===== config.mk =====
export PLATFORM = ihp-sg13g2
export DESIGN_NAME = div32x32_seq
export DESIGN_NICKNAME = d
export VERILOG_FILES = /design/src/rtl/div32x32_seq.sv
export SDC_FILE = /design/constraint.sdc
export NUM_CORES = 1
export LEC_CHECK = 0
export ABC_AREA = 0
export CAP_MARGIN = 30
export CORE_MARGIN = 20
export CORE_UTILIZATION = 60
export DETAILED_ROUTE_END_ITERATION = 7
export DONT_BUFFER_PORTS = 1
export PLACE_DENSITY = 0.85
export SLEW_MARGIN = 0
export SYNTH_ARGS = -nofsm -noshare
export SYNTH_HDL_FRONTEND = slang
export SYNTH_SLANG_ARGS = --single-unit

===== constraint.sdc =====
create_clock -name clk -period 2.44 [get_ports clk]
set_input_delay 0 -clock clk [delete_from_list [all_inputs] [get_ports clk]]
set_output_delay 0 -clock clk [all_outputs]
set_load 0.05 [all_outputs]

===== src/rtl/div32x32_seq.sv =====
// Sequential unsigned radix-2 restoring divider: one quotient bit per clock,
// start/busy/done handshake shared with the sequential multiplier.
module div32x32_seq #(
  parameter int WIDTH = 32
) (
  input  logic             clk,
  input  logic             reset,
  input  logic             start,
  input  logic [WIDTH-1:0] a,
  input  logic [WIDTH-1:0] b,
  output logic             busy,
  output logic             done,
  output logic [WIDTH-1:0] quotient,
  output logic [WIDTH-1:0] remainder,
  output logic             div_by_zero
);

  localparam int CNT_W = $clog2(WIDTH);

  typedef enum logic [1:0] {IDLE, DIV, FIN} state_t;

  state_t           state, state_nxt;
  logic [WIDTH-1:0] q_reg, d_reg;
  // R always stays below D, so its WIDTH+1-bit form has a zero MSB; only
  // the low WIDTH bits are kept.
  logic [WIDTH-1:0] r_reg;
  logic [CNT_W-1:0] cnt;

  logic [WIDTH:0]   r_shift, t_diff;
  logic [WIDTH-1:0] q_next, r_next;
  logic             last_iter;

  assign r_shift   = {r_reg, q_reg[WIDTH-1]};
  assign t_diff    = r_shift - {1'b0, d_reg};
  assign last_iter = (cnt == CNT_W'(WIDTH-1));
  assign q_next    = {q_reg[WIDTH-2:0], ~t_diff[WIDTH]};
  assign r_next    = t_diff[WIDTH] ? r_shift[WIDTH-1:0] : t_diff[WIDTH-1:0];

  always_ff @(posedge clk or negedge reset) begin
    if (!reset) state <= IDLE;
    else        state <= state_nxt;
  end

  always_comb begin
    state_nxt = state;
    busy      = 1'b0;
    done      = 1'b0;
    case (state)
      IDLE: if (start) state_nxt = (b == '0) ? FIN : DIV;
      DIV: begin
        busy = 1'b1;
        if (last_iter) state_nxt = FIN;
      end
      FIN: begin
        busy      = 1'b1;
        done      = 1'b1;
        state_nxt = IDLE;
      end
      default: state_nxt = IDLE;
    endcase
  end

  always_ff @(posedge clk or negedge reset) begin
    if (!reset) begin
      q_reg       <= '0;
      d_reg       <= '0;
      r_reg       <= '0;
      cnt         <= '0;
      quotient    <= '0;
      remainder   <= '0;
      div_by_zero <= 1'b0;
    end else begin
      case (state)
        IDLE: begin
          if (start) begin
            if (b == '0) begin
              quotient    <= '1;
              remainder   <= a;
              div_by_zero <= 1'b1;
            end else begin
              q_reg <= a;
              d_reg <= b;
              r_reg <= '0;
              cnt   <= '0;
            end
          end
        end
        DIV: begin
          q_reg <= q_next;
          r_reg <= r_next;
          cnt   <= cnt + CNT_W'(1);
          if (last_iter) begin
            quotient    <= q_next;
            remainder   <= r_next;
            div_by_zero <= 1'b0;
          end
        end
        default: ;
      endcase
    end
  end

endmodule


==> impl_metrics.toml, run 1 <==
[clocking]
clk_root_buffer_cell = "sg13g2_buf_8"
tritoncts.num_buffers = 49
htreeDepth = 5
clock_latency_ns = 0.37
cts_tree = "built"
clock_path_buffers = 3
clkTransAtPathRegs_ns = 0.03
tritoncts_sinks = 168

[drt]
vias = 8527
vias_per_cell = 6.794
first_pass_iters = 4
drt.antenna.violating_nets = 0
drt_iter0_markers = 550
detail_route.wirelength.metal2_mm = 17.59
wirelength_per_cell_um = 29.83
drc = 0
postRouteWirelength_mm = 37.44
routed-wl-metal4_mm = 1.870
routed-wl-metal3_mm = 17.94

[timing]
report.final.hold_viol_count = 0
finalWorstSetupSlack_ns = 0.07246
final-max-slew-violation-count = 0
setup-tns-final_ns = 0
final-setup-viol-count = 0
worst-slew-pin-transition_ns = 0.5688
fanout_violations = 3
period_needed_ns = 2.368
fmax_mhz = 422.4
fin_crit_sh = 0.9703
rsz_0062_raised_after_global_routing = "yes"
timing.slew.headroom = 0.7731
final.setup_skew_ns = 0.01120

[critical_path]
worst_ep_required_time_ns = 2.69
worst-setup-path-type = "register to register"
timing.critical_path.fanout_max = 8
timing.critical_path.arrival_ns = 2.62
r2r_slack_ns = 0.07
crit-reg2reg-launch = "r_reg[8]"
worstSetupEndpointType = "register"
worstSetupStartpoint = "r_reg[8]"
setup.worst_path.start_class = "register"

[power_and_ir_drop]
combPwrFrac = 0.371
switching_share = 0.3568
irDropWorstVdd_v = 0.01661
total_switching_power_mw = 5.395
p_int_mw = 9.724
total_power_mw = 15.12
leakage_nw = 670.6
powerDensity_nw_per_um2 = 751.1
seq_power_share = 0.439
power_frac_clock = 0.190

[place]
place.detailed.hpwl_mm = 26.49
io_buffers = 0
placement.setup.worst_slack_ns = 0.1329
placed_cells = 1118
placer_congestion_estimate = 0.5377

[synthesis]
ys_seq_elements = 168
synthDominantCellAreaShare = 0.4734
net_count_after_synthesis = 1195
synth_top_cell_by_area = "sg13g2_dfrbpq_1"
synth-warning-count = 1
syn_area_um2 = 17380
synth_instances = 1128
netlist_top_cells_area = "sg13g2_dfrbpq_1 47%, sg13g2_o21ai_1 9.2%, sg13g2_nand2_1 4.9%"
synth_area_per_cell_um2 = 15.41
synth_seq_area_share = 0.4734
ys_types = 34

[die]
tapCellCount = 0
placementRows = 44
die_height_um = 210.2
initial_core_util = 0.6151
design.die.area_um2 = 44190
coreArea_um2 = 28260
die_width_um = 210.2
i_o_pin_total = 134

[finish]
design.final.nets = 1316
layout-drive-gt1-share = 0.06056
area_growth_syn_to_layout_pct = 15.80
final_core_util = 0.7123
num_antenna_cells = 0
most_frequent_standard_cell_in_the_layout_excluding_fill_and_tap_cells = "sg13g2_o21ai_1"
most-common-layout-cells = "176 x sg13g2_o21ai_1, 167 x sg13g2_dfrbpq_1, 118 x sg13g2_nand2_1"
fin_cells = 1255

[status]
failing_checks = "fanout limit"
status = "complete, but fails checks"

[run]
max_cap_viol_count = 0

[grt]
number_of_antenna_violations_at_the_first_check_in_global_routing = 0
number_of_global_route_vias_before_repair = 8386
grt_first_pass_wirelength_mm = 57.21
overflow = 0
grt.total_usage = 0.1098
grt_max_degree = 169

[worst_hold_path]
hold_path_class = "input pin to register"
worstHoldStart = "start"
-- what timing repair did --
item | CTS | global route
endpoints found under the setup margin | 0 | 30
resized for setup | 0 | 7
setup buffers | 0 | 12
hold endpoints to repair | 269 | 141
hold buffers | 65 | 4
-- worst max-delay path, cell delays in order, from the launching register on --
cell             delay, ns
sg13g2_dfrbpq_1       0.26
sg13g2_inv_2          0.10
sg13g2_nand2_1        0.07
sg13g2_nand4_1        0.28
sg13g2_buf_1          0.14
sg13g2_o21ai_1        0.10
sg13g2_nor3_1         0.07
sg13g2_a221oi_1       0.15
sg13g2_buf_2          0.12
sg13g2_o21ai_1        0.08
sg13g2_xnor2_1        0.13
sg13g2_buf_8          0.12
sg13g2_buf_1          0.15
sg13g2_nand2_1        0.09
sg13g2_xor2_1         0.16
sg13g2_o21ai_1        0.10
sg13g2_mux2_1         0.13
-- Yosys cell counts (all sizes together) --
| cell | instances |
|---|---|
| a21o | 22 |
| a21oi | 94 |
| a221oi | 12 |
| a22oi | 3 |
| and2 | 10 |
| and3 | 12 |
| and4 | 2 |
| buf | 95 |
| dfrbpq | 168 |
| inv | 36 |
| mux2 | 32 |
| nand2 | 118 |
| nand2b | 65 |
| nand3 | 45 |
| nand3b | 9 |
| nand4 | 10 |
| nor2 | 79 |
| nor2b | 28 |
| nor3 | 15 |
| nor4 | 20 |
| o21ai | 176 |
| or2 | 2 |
| or3 | 5 |
| or4 | 4 |
| xnor2 | 38 |
| xor2 | 28 |
-- routing by layer --
layer	vias to the layer above	track usage	part of all wire
Metal1	4227	-	-
Metal2	4006	0.2543	0.47
Metal3	289	0.1873	0.48
Metal4	5	0.005086	0.050
Metal5	-	0	0.00099
-- cell type report --
| type | instances | area (um^2) |
|---|---|---|
| clock buffer | 49 | 1504 |
| clock inverter | 8 | 43.55 |
| fill | 1226 | 8130 |
| inverter | 36 | 199.6 |
| multi-input combinational | 829 | 8219 |
| sequential | 168 | 8232 |
| timing repair buffer | 165 | 1932 |
-- power by group through the flow --
stage	registers, mW	clock network [mW]	logic (mW)
CTS	6.63	2.88	5.33
global route	6.76	3.01	6.14
global placement	6.62	0	5.01
detailed placement	6.65	0	5.20
finish	6.64	2.88	5.60
floorplan	6.16	0	4.55
-- worst paths after layout --
kind	cells after the start	endpoint
max in group asynchronous	4	quotient[7]
hold reg to reg	2	cnt[3]
hold / removal	3	q_reg[30]
setup / recovery	16	remainder[21]
setup reg to reg	16	remainder[21]
min in group asynchronous	2	remainder[21]
-- cell families after synthesis --
kind of cell,share of synthesized area
AOI/OAI and AO/OA,0.1692
muxes,0.03340
and+or+nand+nor,0.2129
xor gates and xnor gates,0.05511
DFF,0.4734
buffers and inverters,0.05594
-- stage by stage --
stage	hold WS [ns]	area, um^2
detailed placement	0.1017	17270
global route	0.04235	20130
global placement	0.1032	17270
finish	0.04304	20130
floorplan	0.09557	17380
CTS	-0.2303	19880
Note: power is estimated with default switching activity, not from simulation.
==> run 2, diff against run 1 <==
--- a/config.mk
+++ b/config.mk
@@ -6,11 +6,12 @@
 export NUM_CORES = 1
 export LEC_CHECK = 0
 export ABC_AREA = 0
-export CAP_MARGIN = 30
+export CORE_ASPECT_RATIO = 1.2
 export CORE_MARGIN = 20
 export CORE_UTILIZATION = 60
 export DETAILED_ROUTE_END_ITERATION = 7
 export DONT_BUFFER_PORTS = 1
+export GPL_ROUTABILITY_DRIVEN = 0
 export PLACE_DENSITY = 0.85
 export SLEW_MARGIN = 0
 export SYNTH_ARGS = -nofsm -noshare
==> run 2 against run 1 <==
  * The run still ends with fanout limit unresolved
  * Critical path depth decreased by 2
  * Count of clock-buffer cells in the layout unchanged
  * Global-route usage about the same
==> impl_metrics.toml, run 2 (synthesized netlist as in run 1, its figures left out) <==
[critical_path]
timing.critical_path.arrival_ns = 2.52
worst-setup-path-type = "register to register"
worst_ep_required_time_ns = 2.69
timing.critical_path.fanout_max = 6
setup.worst_path.start_class = "register"
worstSetupEndpointType = "register"

[timing]
fanout_violations = 3
report.final.hold_viol_count = 0
final.setup_skew_ns = 0.007718
period_needed_ns = 2.266
rsz_0062_raised_after_global_routing = "no"
final-setup-viol-count = 0
final-max-slew-violation-count = 0
fin_crit_sh = 0.9285
fmax_mhz = 441.4
whs_ns = 0.02683
setup-tns-final_ns = 0
worst-slew-pin-transition_ns = 0.5261
finalWorstSetupSlack_ns = 0.1743
timing.slew.headroom = 0.7902

[drt]
drt_iter0_markers = 513
drc = 0
vias = 8563
vias_per_cell = 6.732
drt.antenna.violating_nets = 0
postRouteWirelength_mm = 37.59
wirelength_per_cell_um = 29.55
first_pass_iters = 4

[die]
i_o_pin_total = 134
coreArea_um2 = 28130
die_width_um = 195.4
tapCellCount = 0
design.die.area_um2 = 44250
die_height_um = 226.5
initial_core_util = 0.6180
placementRows = 48

[clocking]
htreeDepth = 5
clk_root_buffer_cell = "sg13g2_buf_8"
tritoncts.num_buffers = 49
clock_path_buffers = 3
cts_tree = "built"
clkTransAtPathRegs_ns = 0.03
clock_latency_ns = 0.37
tritoncts_sinks = 168

[grt]
grt.total_usage = 0.1101
number_of_global_route_vias_before_repair = 8193
number_of_antenna_violations_at_the_first_check_in_global_routing = 0
grt_max_degree = 105
grt_first_pass_wirelength_mm = 56.82
overflow = 0

[place]
place.detailed.hpwl_mm = 25.90
io_buffers = 0
placed_area_um2 = 17330
placed_cells = 1129
placement.setup.worst_slack_ns = 0.08233

[run]
max_cap_viol_count = 0

[finish]
final_core_util = 0.7190
finalInstanceArea_um2 = 20230
design.final.nets = 1333
num_antenna_cells = 0
most_frequent_standard_cell_in_the_layout_excluding_fill_and_tap_cells = "sg13g2_o21ai_1"
most-common-layout-cells = "176 x sg13g2_o21ai_1, 167 x sg13g2_dfrbpq_1, 118 x sg13g2_nand2_1"
layout-drive-gt1-share = 0.05582
area_growth_syn_to_layout_pct = 16.36
fin_cells = 1272

[status]
status = "complete, but fails checks"
failing_checks = "fanout limit"

[power_and_ir_drop]
powerDensity_nw_per_um2 = 741.9
total_power_mw = 15.01
irDropWorstVdd_v = 0.01468
leakage_nw = 659.6

[worst_hold_path]
hold_path_class = "input pin to register"
==> run 2: final cells by class <==
class	count	area, um^2
sequential	168	8232
multi-input combinational	829	8197
fill	1211	7904
timing repair buffer	182	2050
clock buffer	49	1504
inverter	36	199.6
clock inverter	8	43.55
==> run 2: power breakdown <==
| group | total [mW] | switching (mW) | internal [mW] |
|---|---|---|---|
| Sequential | 6.61 | 1.27 | 5.35 |
| Combinational | 5.50 | 3.11 | 2.39 |
| Clock | 2.89 | 0.937 | 1.95 |
==> run 2: worst paths after layout <==
| check | startpoint | end | slack (ns) | depth (start not counted) |
|---|---|---|---|---|
| setup / recovery | d_reg[14] | remainder[30] | 0.17 | 14 |
| hold / removal | start | remainder[11] | 0.03 | 3 |
| hold reg to reg | cnt[3] | cnt[3] | 0.29 | 2 |
| max in group asynchronous | reset | remainder[28] | 1.16 | 5 |
| setup reg to reg | d_reg[14] | remainder[30] | 0.17 | 14 |
| min in group asynchronous | reset | q_reg[31] | 0.35 | 2 |
==> run 2: critical path, cell delays in order (launching register included) <==
cell and delay, ns:
sg13g2_dfrbpq_1 0.25, sg13g2_nand2b_2 0.15, sg13g2_nand3_1 0.11, sg13g2_nor4_2 0.18, sg13g2_and2_1 0.14, sg13g2_nand2_1 0.10, sg13g2_a221oi_1 0.17, sg13g2_buf_2 0.12
sg13g2_buf_1 0.11, sg13g2_a21oi_1 0.05, sg13g2_or3_1 0.19, sg13g2_a21oi_1 0.11, sg13g2_mux2_1 0.22, sg13g2_and4_1 0.11, sg13g2_or3_1 0.14
==> run 2: routing by layer <==
layer	track usage	routed length (um)
Metal2	0.2732	18580
Metal3	0.1748	17010
Metal4	0.003939	1988
Metal5	0	12
==> run 2: timing repair <==
action | 4_1_cts | 5_1_grt
endpoints found under the hold margin | 166 | 32
endpoints found under the setup margin | 0 | 52
gates resized for setup | 0 | 4
hold buffers | 67 | 4
setup buffers | 0 | 5
==> run 3, diff against run 2 <==
==> constraint.sdc (replaced) <==
create_clock -name clk -period 2.9 [get_ports clk]
set_input_delay 0 -clock clk [delete_from_list [all_inputs] [get_ports clk]]
set_output_delay 0 -clock clk [all_outputs]
set_load 0.1 [all_outputs]
==> run 3 against run 2 <==
  * The flow still finishes with violations (fanout limit)
  * Flip-flop and latch count did not move
  * Via count fell by 0.18%
  * Global-route usage fell by 0.48 points
  * Maximum frequency fell by 14%
  * Sequential share of layout area rose by 0.35 points
  * Die area did not move
==> impl_metrics.toml, run 3 (synthesized netlist as in run 1, its figures left out) <==
[critical_path]
worstSetupEndpointType = "register"
setup.worst_path.start_class = "register"
timing.critical_path.fanout_max = 8
worst-setup-path-type = "register to register"
worst_ep_required_time_ns = 3.14
timing.critical_path.arrival_ns = 2.89

[drt]
drt.antenna.violating_nets = 0
first_pass_iters = 5
wirelength_per_cell_um = 28.75
drc = 0
drt_iter0_markers = 506
routed-wl-metal4_mm = 1.697
vias = 8548
detail_route.wirelength.metal2_mm = 17.67
routed-wl-metal3_mm = 16.93
postRouteWirelength_mm = 36.33
vias_per_cell = 6.763

[timing]
final-setup-viol-count = 0
timing.slew.headroom = 0.7677
final.setup_skew_ns = 0.02466
fin_crit_sh = 0.9120
final-max-slew-violation-count = 0
fmax_mhz = 378.1
report.final.hold_viol_count = 0
period_needed_ns = 2.645
fanout_violations = 1
setup-tns-final_ns = 0
worst-slew-pin-transition_ns = 0.5826
rsz_0062_raised_after_global_routing = "no"

[clocking]
clk_root_buffer_cell = "sg13g2_buf_8"
clock_latency_ns = 0.38
htreeDepth = 5
tritoncts_sinks = 168
cts_setup_buffers = 0
tritoncts.num_buffers = 49
clock_path_buffers = 3
clkTransAtPathRegs_ns = 0.03
cts_resized = 0
cts_tree = "built"

[finish]
most-common-layout-cells = "176 x sg13g2_o21ai_1, 168 x sg13g2_dfrbpq_1, 118 x sg13g2_nand2_1"
area_growth_syn_to_layout_pct = 15.34
finalInstanceArea_um2 = 20050
fill_cell_count = 1236
num_antenna_cells = 0
layout-drive-gt1-share = 0.04826
final_core_util = 0.7128
design.final.nets = 1325
most_frequent_standard_cell_in_the_layout_excluding_fill_and_tap_cells = "sg13g2_o21ai_1"

[run]
max_cap_viol_count = 0

[power_and_ir_drop]
powerDensity_nw_per_um2 = 646.1
seq_power_share = 0.466
total_power_mw = 12.95
leakage_nw = 662.9
switching_share = 0.3771
total_switching_power_mw = 4.885
p_int_mw = 8.069
irDropWorstVdd_v = 0.01283
power_frac_clock = 0.186
combPwrFrac = 0.348

[status]
failing_checks = "fanout limit"
status = "complete, but fails checks"

[die]
die_height_um = 226.5
coreArea_um2 = 28130
tapCellCount = 0
design.die.area_um2 = 44250
i_o_pin_total = 134
placementRows = 48
die_width_um = 195.4
initial_core_util = 0.6180

[grt]
grt.total_usage = 0.1053
number_of_antenna_violations_at_the_first_check_in_global_routing = 0
overflow = 0
grt_max_degree = 86
grt_first_pass_wirelength_mm = 54.68
number_of_global_route_vias_before_repair = 8187

[worst_hold_path]
hold_path_class = "input pin to register"

[place]
placed_area_um2 = 17170
io_buffers = 0
place.detailed.hpwl_mm = 25.28
[run 3: area by class of cell]
cell class                 instances  area, um^2  share of cell area
clock buffer                      49        1504             0.07502
clock inverter                     8       43.55            0.002172
inverter                          36       199.6            0.009954
multi-input combinational        829        8181              0.4080
sequential                       168        8230              0.4105
timing repair buffer             174        1892             0.09438
[run 3: timing repair]
item                                    in CTS  in global routing
endpoints found under the setup margin       0                  0
hold buffers                                69                  0
hold endpoints to repair                   141                  0
[run 3: metrics by stage]
stage	std cells	setup WS (ns)	hold slack [ns]
final	1264	0.2552	0.04493
after global routing	1264	0.002904	0.02005
after CTS	1236	0.3013	0.01911
after detailed placement	1110	0.3528	0.1021
after global placement	1110	0.4531	0.1017
after floorplan	1128	0.8635	0.09557
[run 3: worst max-delay path, cell delays in order, from the launching register on]
cell and delay, ns:
sg13g2_dfrbpq_1 0.25, sg13g2_nand2b_2 0.15, sg13g2_and2_1 0.11, sg13g2_nand4_1 0.20
sg13g2_nor4_1 0.20, sg13g2_nor3_1 0.10, sg13g2_a221oi_1 0.32, sg13g2_o21ai_1 0.16
sg13g2_xnor2_1 0.28, sg13g2_buf_1 0.22, sg13g2_nand2_1 0.09, sg13g2_mux2_1 0.17
sg13g2_and4_1 0.12, sg13g2_or3_1 0.14
[run 3: power groups by stage]
stage                     sequential, mW  combinational (mW)  clock, mW
final                               6.04                4.50       2.41
after global routing                6.14                4.95       2.53
after CTS                           6.05                4.42       2.41
after detailed placement            6.05                4.26          0
after global placement              6.03                4.14          0
after floorplan                     5.64                3.84          0
[run 3: final timing paths]
kind / startpoint / end / slack (ns) / cells past startpoint
max in group asynchronous: reset / remainder[6] / 1.72 / 5
worst min-delay path: start / q_reg[31] / 0.04 / 3
min in group asynchronous: reset / d_reg[23] / 0.27 / 2
worst min register to register: cnt[2] / cnt[2] / 0.30 / 1
worst max register to register: r_reg[9] / remainder[30] / 0.26 / 13
worst max-delay path: r_reg[9] / remainder[30] / 0.26 / 13
[run 3: metal layers]
metal,up-vias,global-route usage,share of wire
Metal1,4254,-,-
Metal5,-,0,0.0010
Metal3,299,0.1732,0.47
Metal2,3992,0.2563,0.49
Metal4,3,0.0008081,0.047
